### config.mk
export PLATFORM = asap7
export DESIGN_NAME = router_output_unit
export DESIGN_NICKNAME = d
export VERILOG_FILES = /design/src/rtl/router_output_unit.sv
export SDC_FILE = /design/constraint.sdc
export NUM_CORES = 1
export LEC_CHECK = 0
export ABC_AREA = 1
export BUFFER_PORTS_ARGS = -buffer_cell BUFx2_ASAP7_75t_R
export CORE_MARGIN = 1.2
export CORE_UTILIZATION = 53
export CORNER = BC
export CTS_BUF_LIST = BUFx4_ASAP7_75t_R
export CTS_CLUSTER_DIAMETER = 25
export DETAILED_ROUTE_END_ITERATION = 12
export PLACE_DENSITY = 0.8
export SLEW_MARGIN = 25
export SYNTH_ARGS = -nofsm -noshare
export SYNTH_HDL_FRONTEND = slang
export SYNTH_SLANG_ARGS = --single-unit
### constraint.sdc
# times in ps, capacitances in fF
create_clock -name clk -period 250 [get_ports clk]
set_input_delay 25 -clock clk [delete_from_list [all_inputs] [get_ports clk]]
set_output_delay 25 -clock clk [all_outputs]
set_load 1 [all_outputs]
### src/rtl/router_output_unit.sv
// Output-side stage of the 5-port router: round-robin packet arbitration with
// per-packet port locking, followed by a small FIFO feeding the output link.
module router_output_unit #(
  parameter int unsigned DEPTH = 4,
  parameter int unsigned AW    = 2,
  parameter int unsigned WIDTH = 16
) (
  input  logic             clk,
  input  logic             reset,
  input  logic [4:0]       req,
  input  logic [WIDTH:0]   in0,
  input  logic [WIDTH:0]   in1,
  input  logic [WIDTH:0]   in2,
  input  logic [WIDTH:0]   in3,
  input  logic [WIDTH:0]   in4,
  output logic [4:0]       grant,
  output logic             available,
  output logic             ready,
  output logic [WIDTH-1:0] out_data,
  output logic             out_valid,
  input  logic             out_ready
);

  localparam int unsigned NP        = 5;
  localparam logic [1:0]  TYPE_TAIL = 2'b01;

  typedef enum logic {IDLE, LOCKED} state_t;

  state_t           state, state_next;
  logic [2:0]       owner, owner_next;
  logic [2:0]       ptr, ptr_next;
  logic [NP-1:0]    grant_next;
  logic             available_next;

  logic [WIDTH:0]   in_bus [NP];
  logic [WIDTH:0]   owner_in;
  logic             found;
  logic [2:0]       winner;
  logic [3:0]       cand;

  logic [WIDTH-1:0] mem [DEPTH];
  logic [AW-1:0]    wr_ptr, rd_ptr;
  logic [AW:0]      count;
  logic             wr_en, rd_en, tail_wr;

  assign in_bus[0] = in0;
  assign in_bus[1] = in1;
  assign in_bus[2] = in2;
  assign in_bus[3] = in3;
  assign in_bus[4] = in4;

  // Round-robin search: first requester at or above ptr, wrapping mod 5.
  always_comb begin
    found  = 1'b0;
    winner = ptr;
    cand   = '0;
    for (int k = 0; k < NP; k++) begin
      cand = 4'(ptr) + 4'(k);
      if (cand >= 4'(NP)) cand = cand - 4'(NP);
      if (!found && req[cand[2:0]]) begin
        found  = 1'b1;
        winner = cand[2:0];
      end
    end
  end

  assign owner_in  = in_bus[owner];
  assign ready     = (count != (AW+1)'(DEPTH));
  assign out_valid = (count != '0);
  assign out_data  = out_valid ? mem[rd_ptr] : '0;
  assign wr_en     = (state == LOCKED) && owner_in[WIDTH] && ready;
  assign tail_wr   = wr_en && (owner_in[WIDTH-1 -: 2] == TYPE_TAIL);
  assign rd_en     = out_valid && out_ready;

  always_ff @(posedge clk) begin
    if (reset) begin
      state     <= IDLE;
      owner     <= '0;
      ptr       <= '0;
      grant     <= '0;
      available <= 1'b1;
    end else begin
      state     <= state_next;
      owner     <= owner_next;
      ptr       <= ptr_next;
      grant     <= grant_next;
      available <= available_next;
    end
  end

  always_comb begin
    state_next     = state;
    owner_next     = owner;
    ptr_next       = ptr;
    grant_next     = '0;
    available_next = 1'b1;
    case (state)
      IDLE: begin
        if (found) begin
          state_next         = LOCKED;
          owner_next         = winner;
          grant_next[winner] = 1'b1;
          available_next     = 1'b0;
        end
      end
      LOCKED: begin
        grant_next[owner] = 1'b1;
        available_next    = 1'b0;
        // Tail write frees the port; the next search starts just past the owner.
        if (tail_wr) begin
          state_next     = IDLE;
          grant_next     = '0;
          available_next = 1'b1;
          ptr_next       = (owner == 3'(NP - 1)) ? 3'd0 : owner + 3'd1;
        end
      end
      default: state_next = IDLE;
    endcase
  end

  always_ff @(posedge clk) begin
    if (reset) begin
      wr_ptr <= '0;
      rd_ptr <= '0;
      count  <= '0;
    end else begin
      if (wr_en) wr_ptr <= wr_ptr + AW'(1);
      if (rd_en) rd_ptr <= rd_ptr + AW'(1);
      case ({wr_en, rd_en})
        2'b10:   count <= count + (AW+1)'(1);
        2'b01:   count <= count - (AW+1)'(1);
        default: count <= count;
      endcase
    end
  end

  // Storage is not reset; out_data is masked while empty.
  always_ff @(posedge clk) begin
    if (wr_en) mem[wr_ptr] <= owner_in[WIDTH-1:0];
  end

endmodule
==> out/metrics.csv, run 1 <==
metric,value,unit
status,"finished, violations left",
failing checks,setup timing,
Critical Path RT,286,ps
Slew HR,0.702,
Die W,14.9,µm
"flops & latches, synth",86,
period utilisation layout,1.18,
Site Rows,45,
Final HPWL DP,1.55,mm
Worst Hold Class,input pin to flip-flop,
final setup violation count,10,
Layout Nets,971,
Synth cell types,29,
DR iter-0 viols,95,
first-pass GRT wire length,3.12,mm
crit path max fanout,8,
Fin Hold WS,8.80,ps
largest net degree at the start of global routing,34,
area delta synth->final,24.0,%
DRC,0,
utilization after layout,0.680,
cell area after synthesis,82.7,µm²
Final ANT Viol Nets,0,
PwrDens,35700,mW/mm²
"Hold Vio Cnt, Final",0,
wire length on M2,709,µm
Starting Density,0.548,
Vias/cell,7.05,
minimum clock period after layout,296,ps
clk root buf,BUFx4,
WL final,1.97,mm
Syn Nets,784,
critical path class,flip-flop to flip-flop,
skew final,3.68,ps
sequential-to-total area share from yosys stat,0.303,
via count,6857,
clk sinks,86,
clk slew on worst S/H paths,20,ps
Die Span Y,14.9,µm
Max-Cap Viols,0,
CTS tree,built,
share of cells above drive strength 1,0.385,
drt wl/cell,2.03,µm
crit path DAT,332,ps
Pre-antenna DRT Iters,4,
antenna diode count,0,
IO Port Bufs,116,
routed wl M3,949,µm
Setup crit start kind,flip-flop,
worst slew pin tran,95.3,ps
grt ovf,0,
fin worst setup slack,-46.1,ps
die area,222,µm²
Ys Warns,1,
most frequent cells in the layout,"AO21x1, BUFx2, BUFx3, DFFHQNx1, NAND2x1",
# H-tree levels,3,
top sig layer,M5,
num ports,117,
syn_area_per_cell,0.120,µm²
total track usage,0.106,
register area,25.1,µm²
P_leak,67.4,nW
Max Clk Rate,3380,MHz
Core Region,151,µm²
maximum vdd drop,0.00831,V
total negative slack,-410,ps
Slew Limit Fails,0,
pre-CTS setup slack,-47.6,ps
Worst-Skew Late Latency,49,ps
crit end category,flip-flop,
Longest Clk Path Bufs,2,
"commonest non-fill, non-tap cell in the layout",AO21x1,
RSZ-0062 raised after global routing,true,
Cells after Synth,691,
placer congestion estimate,0.599,
vias in the first global route,6688,
area of the multi-input gates,52.4,µm²
M4 Routed Length,221,µm
filler cell count,766,
total CTS buffers,9,
==> final cells by class <==
class	instances	area share
inverter	56	0.0252
tap	90	0.0256
clock buffer	9	0.00895
sequential	86	0.245
clock inverter	7	0.00696
timing repair buffer	217	0.177
multi-input combinational	508	0.511
==> routing by layer <==
layer | vias up | GRT usage
M7 | - | 0
M6 | 0 | 0
M5 | 0 | 0.0397
M4 | 89 | 0.0355
M3 | 436 | 0.208
M2 | 3610 | 0.231
M1 | 2722 | -
==> per-stage QoR <==
step                      power (mW)  instances  instance area [µm²]
after floorplan                 2.75        691                 82.8
after global placement          3.25        941                 98.6
after detailed placement        3.28        941                 98.6
after CTS                       3.58        964                  101
after global routing            3.78        973                  103
final                           3.66        973                  103
==> power breakdown <==
| part | total [mW] | internal, mW | switching (mW) |
|---|---|---|---|
| Combinational | 2.38 | 1.14 | 1.24 |
| Clock | 0.288 | 0.0999 | 0.188 |
| Sequential | 0.988 | 0.854 | 0.134 |
==> Yosys cell counts <==
| cell | count | area (µm²) |
|---|---|---|
| OAI21x1 | 34 | 3.97 |
| NOR2x2 | 5 | 0.729 |
| BUFx2 | 38 | 2.77 |
| INVx3 | 1 | 0.0729 |
| AO22x1 | 33 | 4.33 |
| NOR3x2 | 1 | 0.292 |
| INVx2 | 7 | 0.408 |
| NAND2x2 | 8 | 1.17 |
| NOR2x1 | 71 | 6.21 |
| AOI211x1 | 4 | 0.700 |
| AOI22x1 | 1 | 0.146 |
| INVx1 | 48 | 2.10 |
| BUFx4f | 1 | 0.117 |
| OR2x2 | 3 | 0.262 |
| DFFHQNx1 | 86 | 25.1 |
| AOI21x1 | 50 | 5.83 |
| AO21x1 | 120 | 10.5 |
| OA21x2 | 54 | 5.51 |
| AND2x2 | 9 | 0.787 |
| NOR3x1 | 2 | 0.321 |
| XOR2x2 | 1 | 0.160 |
| AND2x4 | 1 | 0.146 |
| BUFx6f | 2 | 0.292 |
| XNOR2x2 | 1 | 0.160 |
| NAND3x1 | 12 | 1.92 |
| AO221x1 | 2 | 0.292 |
| NAND2x1 | 83 | 7.26 |
| AND3x1 | 11 | 0.962 |
| OA211x2 | 2 | 0.233 |
==> worst max-delay path, stage by stage, from the launching register on <==
cell and delay, ps:
DFFHQNx2 55, XOR2x2 47, NAND2x2 17, NOR2x2 12, NOR2x1 10, NAND2x1 11, AOI21x1 17, NAND3x1 27
NOR2x2 22, NAND2x2 12, OAI21x1 15, NOR2x1 15, NAND2x1 9, AOI21x1 9
==> flip-flops by register name, indices dropped and copies added (netlist names), named ones only <==
name       cells
available      1
count          3
grant          5
mem           64
owner          3
ptr            3
rd_ptr         2
state          1
wr_ptr         2
==> path summary, 6_finish.rpt <==
kind | startpoint | endpoint | cells past startpoint | slack (ps)
max | ptr[0]$_SDFFE_PP0P_ | grant[3]$_SDFF_PP0_ | 13 | -46
min | in4[12] | mem[1][12]$_DFFE_PP_ | 3 | 9
max reg2reg | ptr[0]$_SDFFE_PP0P_ | grant[3]$_SDFF_PP0_ | 13 | -46
min reg2reg | mem[0][2]$_DFFE_PP_ | mem[0][2]$_DFFE_PP_ | 2 | 45
==> logic make-up after synthesis <==
family | after synthesis | share of synthesized area
AOI/OAI and AO/OA | 300 | 0.381
xor gates and xnor gates | 2 | 0.00388
buffers and inverters | 97 | 0.0696
DFF | 86 | 0.303
and+or+nand+nor | 206 | 0.243
==> timing repair <==
| item | in CTS | in global routing |
|---|---|---|
| setup buffers | 6 | 9 |
| hold buffers | 1 | 0 |
| setup endpoints to repair | 10 | 35 |
| resized for setup | 5 | 13 |
| pin swaps | 7 | 13 |
| hold endpoints to repair | 5 | 0 |
Note: power is estimated with default switching activity, not from simulation.
==> run 2: changes to the inputs <==
--- a/config.mk
+++ b/config.mk
@@ -14,6 +14,7 @@
 export CTS_CLUSTER_DIAMETER = 25
 export DETAILED_ROUTE_END_ITERATION = 12
 export PLACE_DENSITY = 0.8
+export SKIP_LAST_GASP = 1
 export SLEW_MARGIN = 25
 export SYNTH_ARGS = -nofsm -noshare
 export SYNTH_HDL_FRONTEND = slang
==> out/metrics.csv, run 2 (same netlist as run 1, synthesis figures left out) <==
metric,value,unit
crit end category,flip-flop,
Critical Path RT,286,ps
Worst Hold Class,input pin to flip-flop,
placer congestion estimate,0.599,
Die W,14.9,µm
worst slew pin tran,93.9,ps
Worst-Skew Late Latency,49,ps
Slew Limit Fails,0,
total track usage,0.106,
Vias/cell,7.07,
Final Non-Filler Cells,973,
placed instance count,941,
failing checks,setup timing,
WL final,1.97,mm
fin worst setup slack,-45.9,ps
drt wl/cell,2.02,µm
period utilisation layout,1.18,
Final ANT Viol Nets,0,
Final HPWL DP,1.55,mm
Reg2Reg Capture Point,grant[3]$_SDFF_PP0_,
Max Clk Rate,3380,MHz
clk sinks,86,
"commonest non-fill, non-tap cell in the layout",AO21x1,
total CTS buffers,9,
share of cells above drive strength 1,0.383,
CP startpoint,ptr[0]$_SDFFE_PP0P_,
worst-case reg-to-reg path depth,13,
DR iter-0 viols,84,
final setup violation count,18,
num ports,117,
hold_sp,in4[12],
Pre-antenna DRT Iters,4,
top flop regs,"mem (64), grant (5)",
antenna diode count,0,
Setup crit start kind,flip-flop,
Slew HR,0.707,
critical path class,flip-flop to flip-flop,
die area,222,µm²
vias in the first global route,6688,
Tot Pwr,3.65,mW
skew final,3.74,ps
worst hold endpoint,mem[1][12]$_DFFE_PP_,
status,"finished, violations left",
grt ovf,0,
flip-flop count of the largest register after layout,64,
IO Port Bufs,116,
Layout Nets,971,
maximum vdd drop,0.00832,V
P_leak,66.9,nW
most frequent cells in the layout,"AO21x1, BUFx2, BUFx3, DFFHQNx1, NAND2x1",
DRC,0,
RSZ-0062 raised after global routing,true,
Site Rows,45,
Core Region,151,µm²
minimum clock period after layout,296,ps
routed wl M3,944,µm
register-to-register setup slack,-46,ps
Longest Clk Path Bufs,2,
Starting Density,0.548,
hold depth,3,
wire length on M2,706,µm
crit path DAT,332,ps
CTS tree,built,
PwrDens,35700,mW/mm²
Biggest register,mem,
M4 Routed Length,225,µm
crit path max fanout,8,
area delta synth->final,23.8,%
first-pass GRT wire length,3.12,mm
Max-Cap Viols,0,
FF-to-FF Start,ptr[0]$_SDFFE_PP0P_,
clk root buf,BUFx4,
"Hold Vio Cnt, Final",0,
largest net degree at the start of global routing,34,
clk slew on worst S/H paths,20,ps
Die Span Y,14.9,µm
# H-tree levels,3,
via count,6878,
run 2: cell types whose count changed in the layout (fill, tap and decap cells not counted):
cell / before / now
BUFx10: 3 / 1
BUFx6f: 9 / 11
AO22x1: 32 / 33
AO22x2: 1 / 0
NAND2x1: 79 / 80
NAND2x2: 12 / 11
run 2: repair_timing:
action                                 4_1_cts  5_1_grt
hold buffers                                 1        0
setup buffers                                6        9
resized for setup                            5        9
endpoints found under the hold margin        5        0
pin swaps                                    7       12
setup endpoints to repair                   10       35
run 2: critical path, stage by stage, from the launching register on:
cell and delay (ps):
DFFHQNx2 55, XOR2x2 47, NAND2x2 17, NOR2x2 12, NOR2x1 10, NAND2x1 11
AOI21x1 17, NAND3x1 27, NOR2x2 22, NAND2x2 12, OAI21x1 15, NOR2x1 15
NAND2x1 9, AOI21x1 9
run 2: cell type report:
class                      count  area, µm²
clock buffer                   9      0.919
timing repair buffer         217       18.1
fill                         771       48.5
sequential                    86       25.1
inverter                      56       2.58
multi-input combinational    508       52.4
tap                           90       2.62
clock inverter                 7      0.714
run 2: per-layer routing:
metal	vias to the layer above	share of wire	GRT usage
M1	2722	-	-
M2	3609	0.36	0.231
M3	454	0.48	0.208
M4	93	0.11	0.0355
M5	0	0.047	0.0397
M6	0	0	0
M7	-	0	0
run 2: stage by stage:
step                      hold slack [ps]  area (µm²)  utilization  TNS, ps  setup WS [ps]
after CTS                            7.19         101        0.670     -366          -43.1
after global routing                 6.99         102        0.679     -586          -52.2
after detailed placement             44.7        98.6        0.654     -400          -47.6
final                                8.89         102        0.679     -416          -45.9
after floorplan                      29.9        82.8            -     -364          -42.1
after global placement               44.5        98.6        0.654     -356          -42.2
run 2: worst max-delay path by stage:
stage,slack (ps),endpoint
after floorplan,-42,grant[0]$_SDFF_PP0_
after global placement,-42,grant[0]$_SDFF_PP0_
after detailed placement,-48,grant[3]$_SDFF_PP0_
after CTS,-43,grant[0]$_SDFF_PP0_
after global routing,-52,grant[3]$_SDFF_PP0_
final,-46,grant[3]$_SDFF_PP0_
run 2: report_power, final:
group          leakage [nW]  total (mW)  switching, mW  internal (mW)
Combinational          53.4        2.38           1.24           1.14
Clock                  1.02       0.288          0.188         0.0999
Sequential             12.5       0.988          0.134          0.854
==> run 3: changes to the inputs <==
--- a/config.mk
+++ b/config.mk
@@ -6,14 +6,13 @@
 export NUM_CORES = 1
 export LEC_CHECK = 0
 export ABC_AREA = 1
-export BUFFER_PORTS_ARGS = -buffer_cell BUFx2_ASAP7_75t_R
 export CORE_MARGIN = 1.2
-export CORE_UTILIZATION = 53
+export CORE_UTILIZATION = 55
 export CORNER = BC
 export CTS_BUF_LIST = BUFx4_ASAP7_75t_R
-export CTS_CLUSTER_DIAMETER = 25
 export DETAILED_ROUTE_END_ITERATION = 12
-export PLACE_DENSITY = 0.8
+export DONT_BUFFER_PORTS = 1
+export PLACE_DENSITY = 0.73
 export SKIP_LAST_GASP = 1
 export SLEW_MARGIN = 25
 export SYNTH_ARGS = -nofsm -noshare
==> constraint.sdc (replaced) <==
# times in ps, capacitances in fF
create_clock -name clk -period 340 [get_ports clk]
set_input_delay 34 -clock clk [delete_from_list [all_inputs] [get_ports clk]]
set_output_delay 34 -clock clk [all_outputs]
set_load 1 [all_outputs]
==> out/metrics.csv, run 3 (same netlist as run 1, synthesis figures left out) <==
metric,value,unit
Max Clk Rate,3080,MHz
crit end category,flip-flop,
crit path DAT,362,ps
Die Span Y,14.7,µm
IO Port Bufs,0,
area of the multi-input gates,51.9,µm²
via count,6050,
Final ANT Viol Nets,0,
Most Frequent Cell on Critical Path,NAND2x2,
vias in the first global route,5575,
clk slew on worst S/H paths,22,ps
Vias/cell,7.83,
"commonest non-fill, non-tap cell in the layout",AO21x1,
clk root buf,BUFx4,
placer congestion estimate,0.543,
share of cells above drive strength 1,0.187,
clock power share,0.102,
P_sw,1.09,mW
PwrDens,27800,mW/mm²
Starting Density,0.571,
RSZ-0062 raised after global routing,false,
DR iter-0 viols,82,
slowest CP cell,DFFHQNx1,
Critical Path RT,377,ps
clk sinks,86,
top flop regs,"mem (64), grant (5)",
maximum vdd drop,0.00632,V
P_leak,50.9,nW
Die W,14.7,µm
die area,215,µm²
Slew HR,0.464,
Fin Hold WS,1.92,ps
register area,25.1,µm²
Site Rows,44,
worst slew pin tran,171,ps
Max-Cap Viols,0,
area delta synth->final,4.05,%
Final HPWL DP,1.36,mm
sequential share of power,0.302,
flip-flop count of the largest register after layout,64,
worst-case reg-to-reg path depth,15,
critical path class,flip-flop to flip-flop,
Biggest register,mem,
Worst-Skew Late Latency,50,ps
minimum clock period after layout,325,ps
grt ovf,0,
max incr delay on CP,59,ps
CP Cell Sequence,"INVx3, NAND2x2, NAND2x2, INVx2, NOR2x2, NOR2x1, NAND2x1, AOI21x1, NAND3x1, NOR2x2, NAND2x2, OAI21x1, NOR2x1, NAND2x1, AOI21x1",
total track usage,0.103,
WL final,1.80,mm
total negative slack,0,ps
cell internal pwr,1.31,mW
most frequent cells in the layout,"AO21x1, DFFHQNx1, NAND2x1, NOR2x1, OA21x2",
largest net degree at the start of global routing,34,
Pre-antenna DRT Iters,4,
# resized after CTS,0,
Comb power frac,0.596,
total CTS buffers,9,
Slew Limit Fails,0,
# H-tree levels,3,
num ports,117,
Worst Hold Class,input pin to flip-flop,
Setup crit start kind,flip-flop,
Longest Clk Path Bufs,2,
final setup violation count,0,
utilization after layout,0.594,
antenna diode count,0,
Layout Nets,773,
period utilisation layout,0.955,
crit path max fanout,6,
filler cell count,774,
drt wl/cell,2.33,µm
skew final,3.30,ps
CTS tree,built,
Core Region,145,µm²
hold depth,3,
first-pass GRT wire length,2.81,mm
status,"complete, no violations",
switching part of the total,0.454,
DRC,0,
"Hold Vio Cnt, Final",0,
## run 3: cell count changes in the layout (fill, tap and decap cells not counted), moves of 3 or more
cell / previous run / this run
BUFx6f: 11 / 0
DFFHQNx1: 82 / 86
NOR2x2: 9 / 5
DFFHQNx2: 4 / 0
BUFx3: 87 / 16
INVx2: 11 / 7
NAND2x2: 11 / 8
NOR2x1: 67 / 71
BUFx2: 117 / 3
NAND2x1: 80 / 83
## run 3: critical path: cells and delay by family, from the launching register on
| kind | cells | cell delay (ps) |
|---|---|---|
| buffers and inverters | 2 | 33 |
| flip-flops | 1 | 59 |
| AO/OA/AOI/OAI | 3 | 41 |
| AND/OR/NAND/NOR | 10 | 171 |
## run 3: power groups by stage
stage / clock network [mW] / logic [mW] / registers, mW
floorplan: 0 / 1.30 / 0.723
CTS: 0.247 / 1.42 / 0.723
global placement: 0 / 1.41 / 0.739
detailed placement: 0 / 1.42 / 0.740
finish: 0.244 / 1.43 / 0.724
global route: 0.257 / 1.49 / 0.732
## run 3: worst paths after layout
kind	from	endpoint	slack [ps]
hold reg to reg	mem[2][14]$_DFFE_PP_	mem[2][14]$_DFFE_PP_	46
hold / removal	reset	count[0]$_SDFFE_PP0P_	2
setup reg to reg	ptr[2]$_SDFFE_PP0P_	grant[2]$_SDFF_PP0_	15
setup / recovery	ptr[2]$_SDFFE_PP0P_	grant[2]$_SDFF_PP0_	15
## run 3: per-layer routing
metal | track usage | wire, µm | vias up
M1 | - | - | 2326
M2 | 0.232 | 680 | 3254
M3 | 0.196 | 837 | 378
M4 | 0.0397 | 191 | 92
M5 | 0.0371 | 90 | 0
M6 | 0 | 0 | 0
M7 | 0 | 0 | -
## run 3: layout make-up
class	count	area share
Inverter	56	0.0300
Sequential cell	86	0.291
Tap cell	88	0.0298
Clock buffer	9	0.0107
Timing Repair Buffer	19	0.0188
Clock inverter	7	0.0166
Multi-Input combinational cell	508	0.603
## run 3: per-stage QoR
| stage | total power, mW | area (µm²) | instances | setup WS [ps] |
|---|---|---|---|---|
| floorplan | 2.02 | 82.7 | 691 | 47.9 |
| global placement | 2.15 | 83.5 | 754 | 30.3 |
| detailed placement | 2.16 | 83.5 | 754 | 25.1 |
| CTS | 2.39 | 85.9 | 771 | 22.5 |
| global route | 2.48 | 86.1 | 773 | 3.65 |
| finish | 2.39 | 86.1 | 773 | 15.1 |
## run 3: what timing repair did
action | 4_1_cts | 5_1_grt
hold buffers | 1 | 2
setup buffers | 0 | 0
hold endpoints to repair | 13 | 3
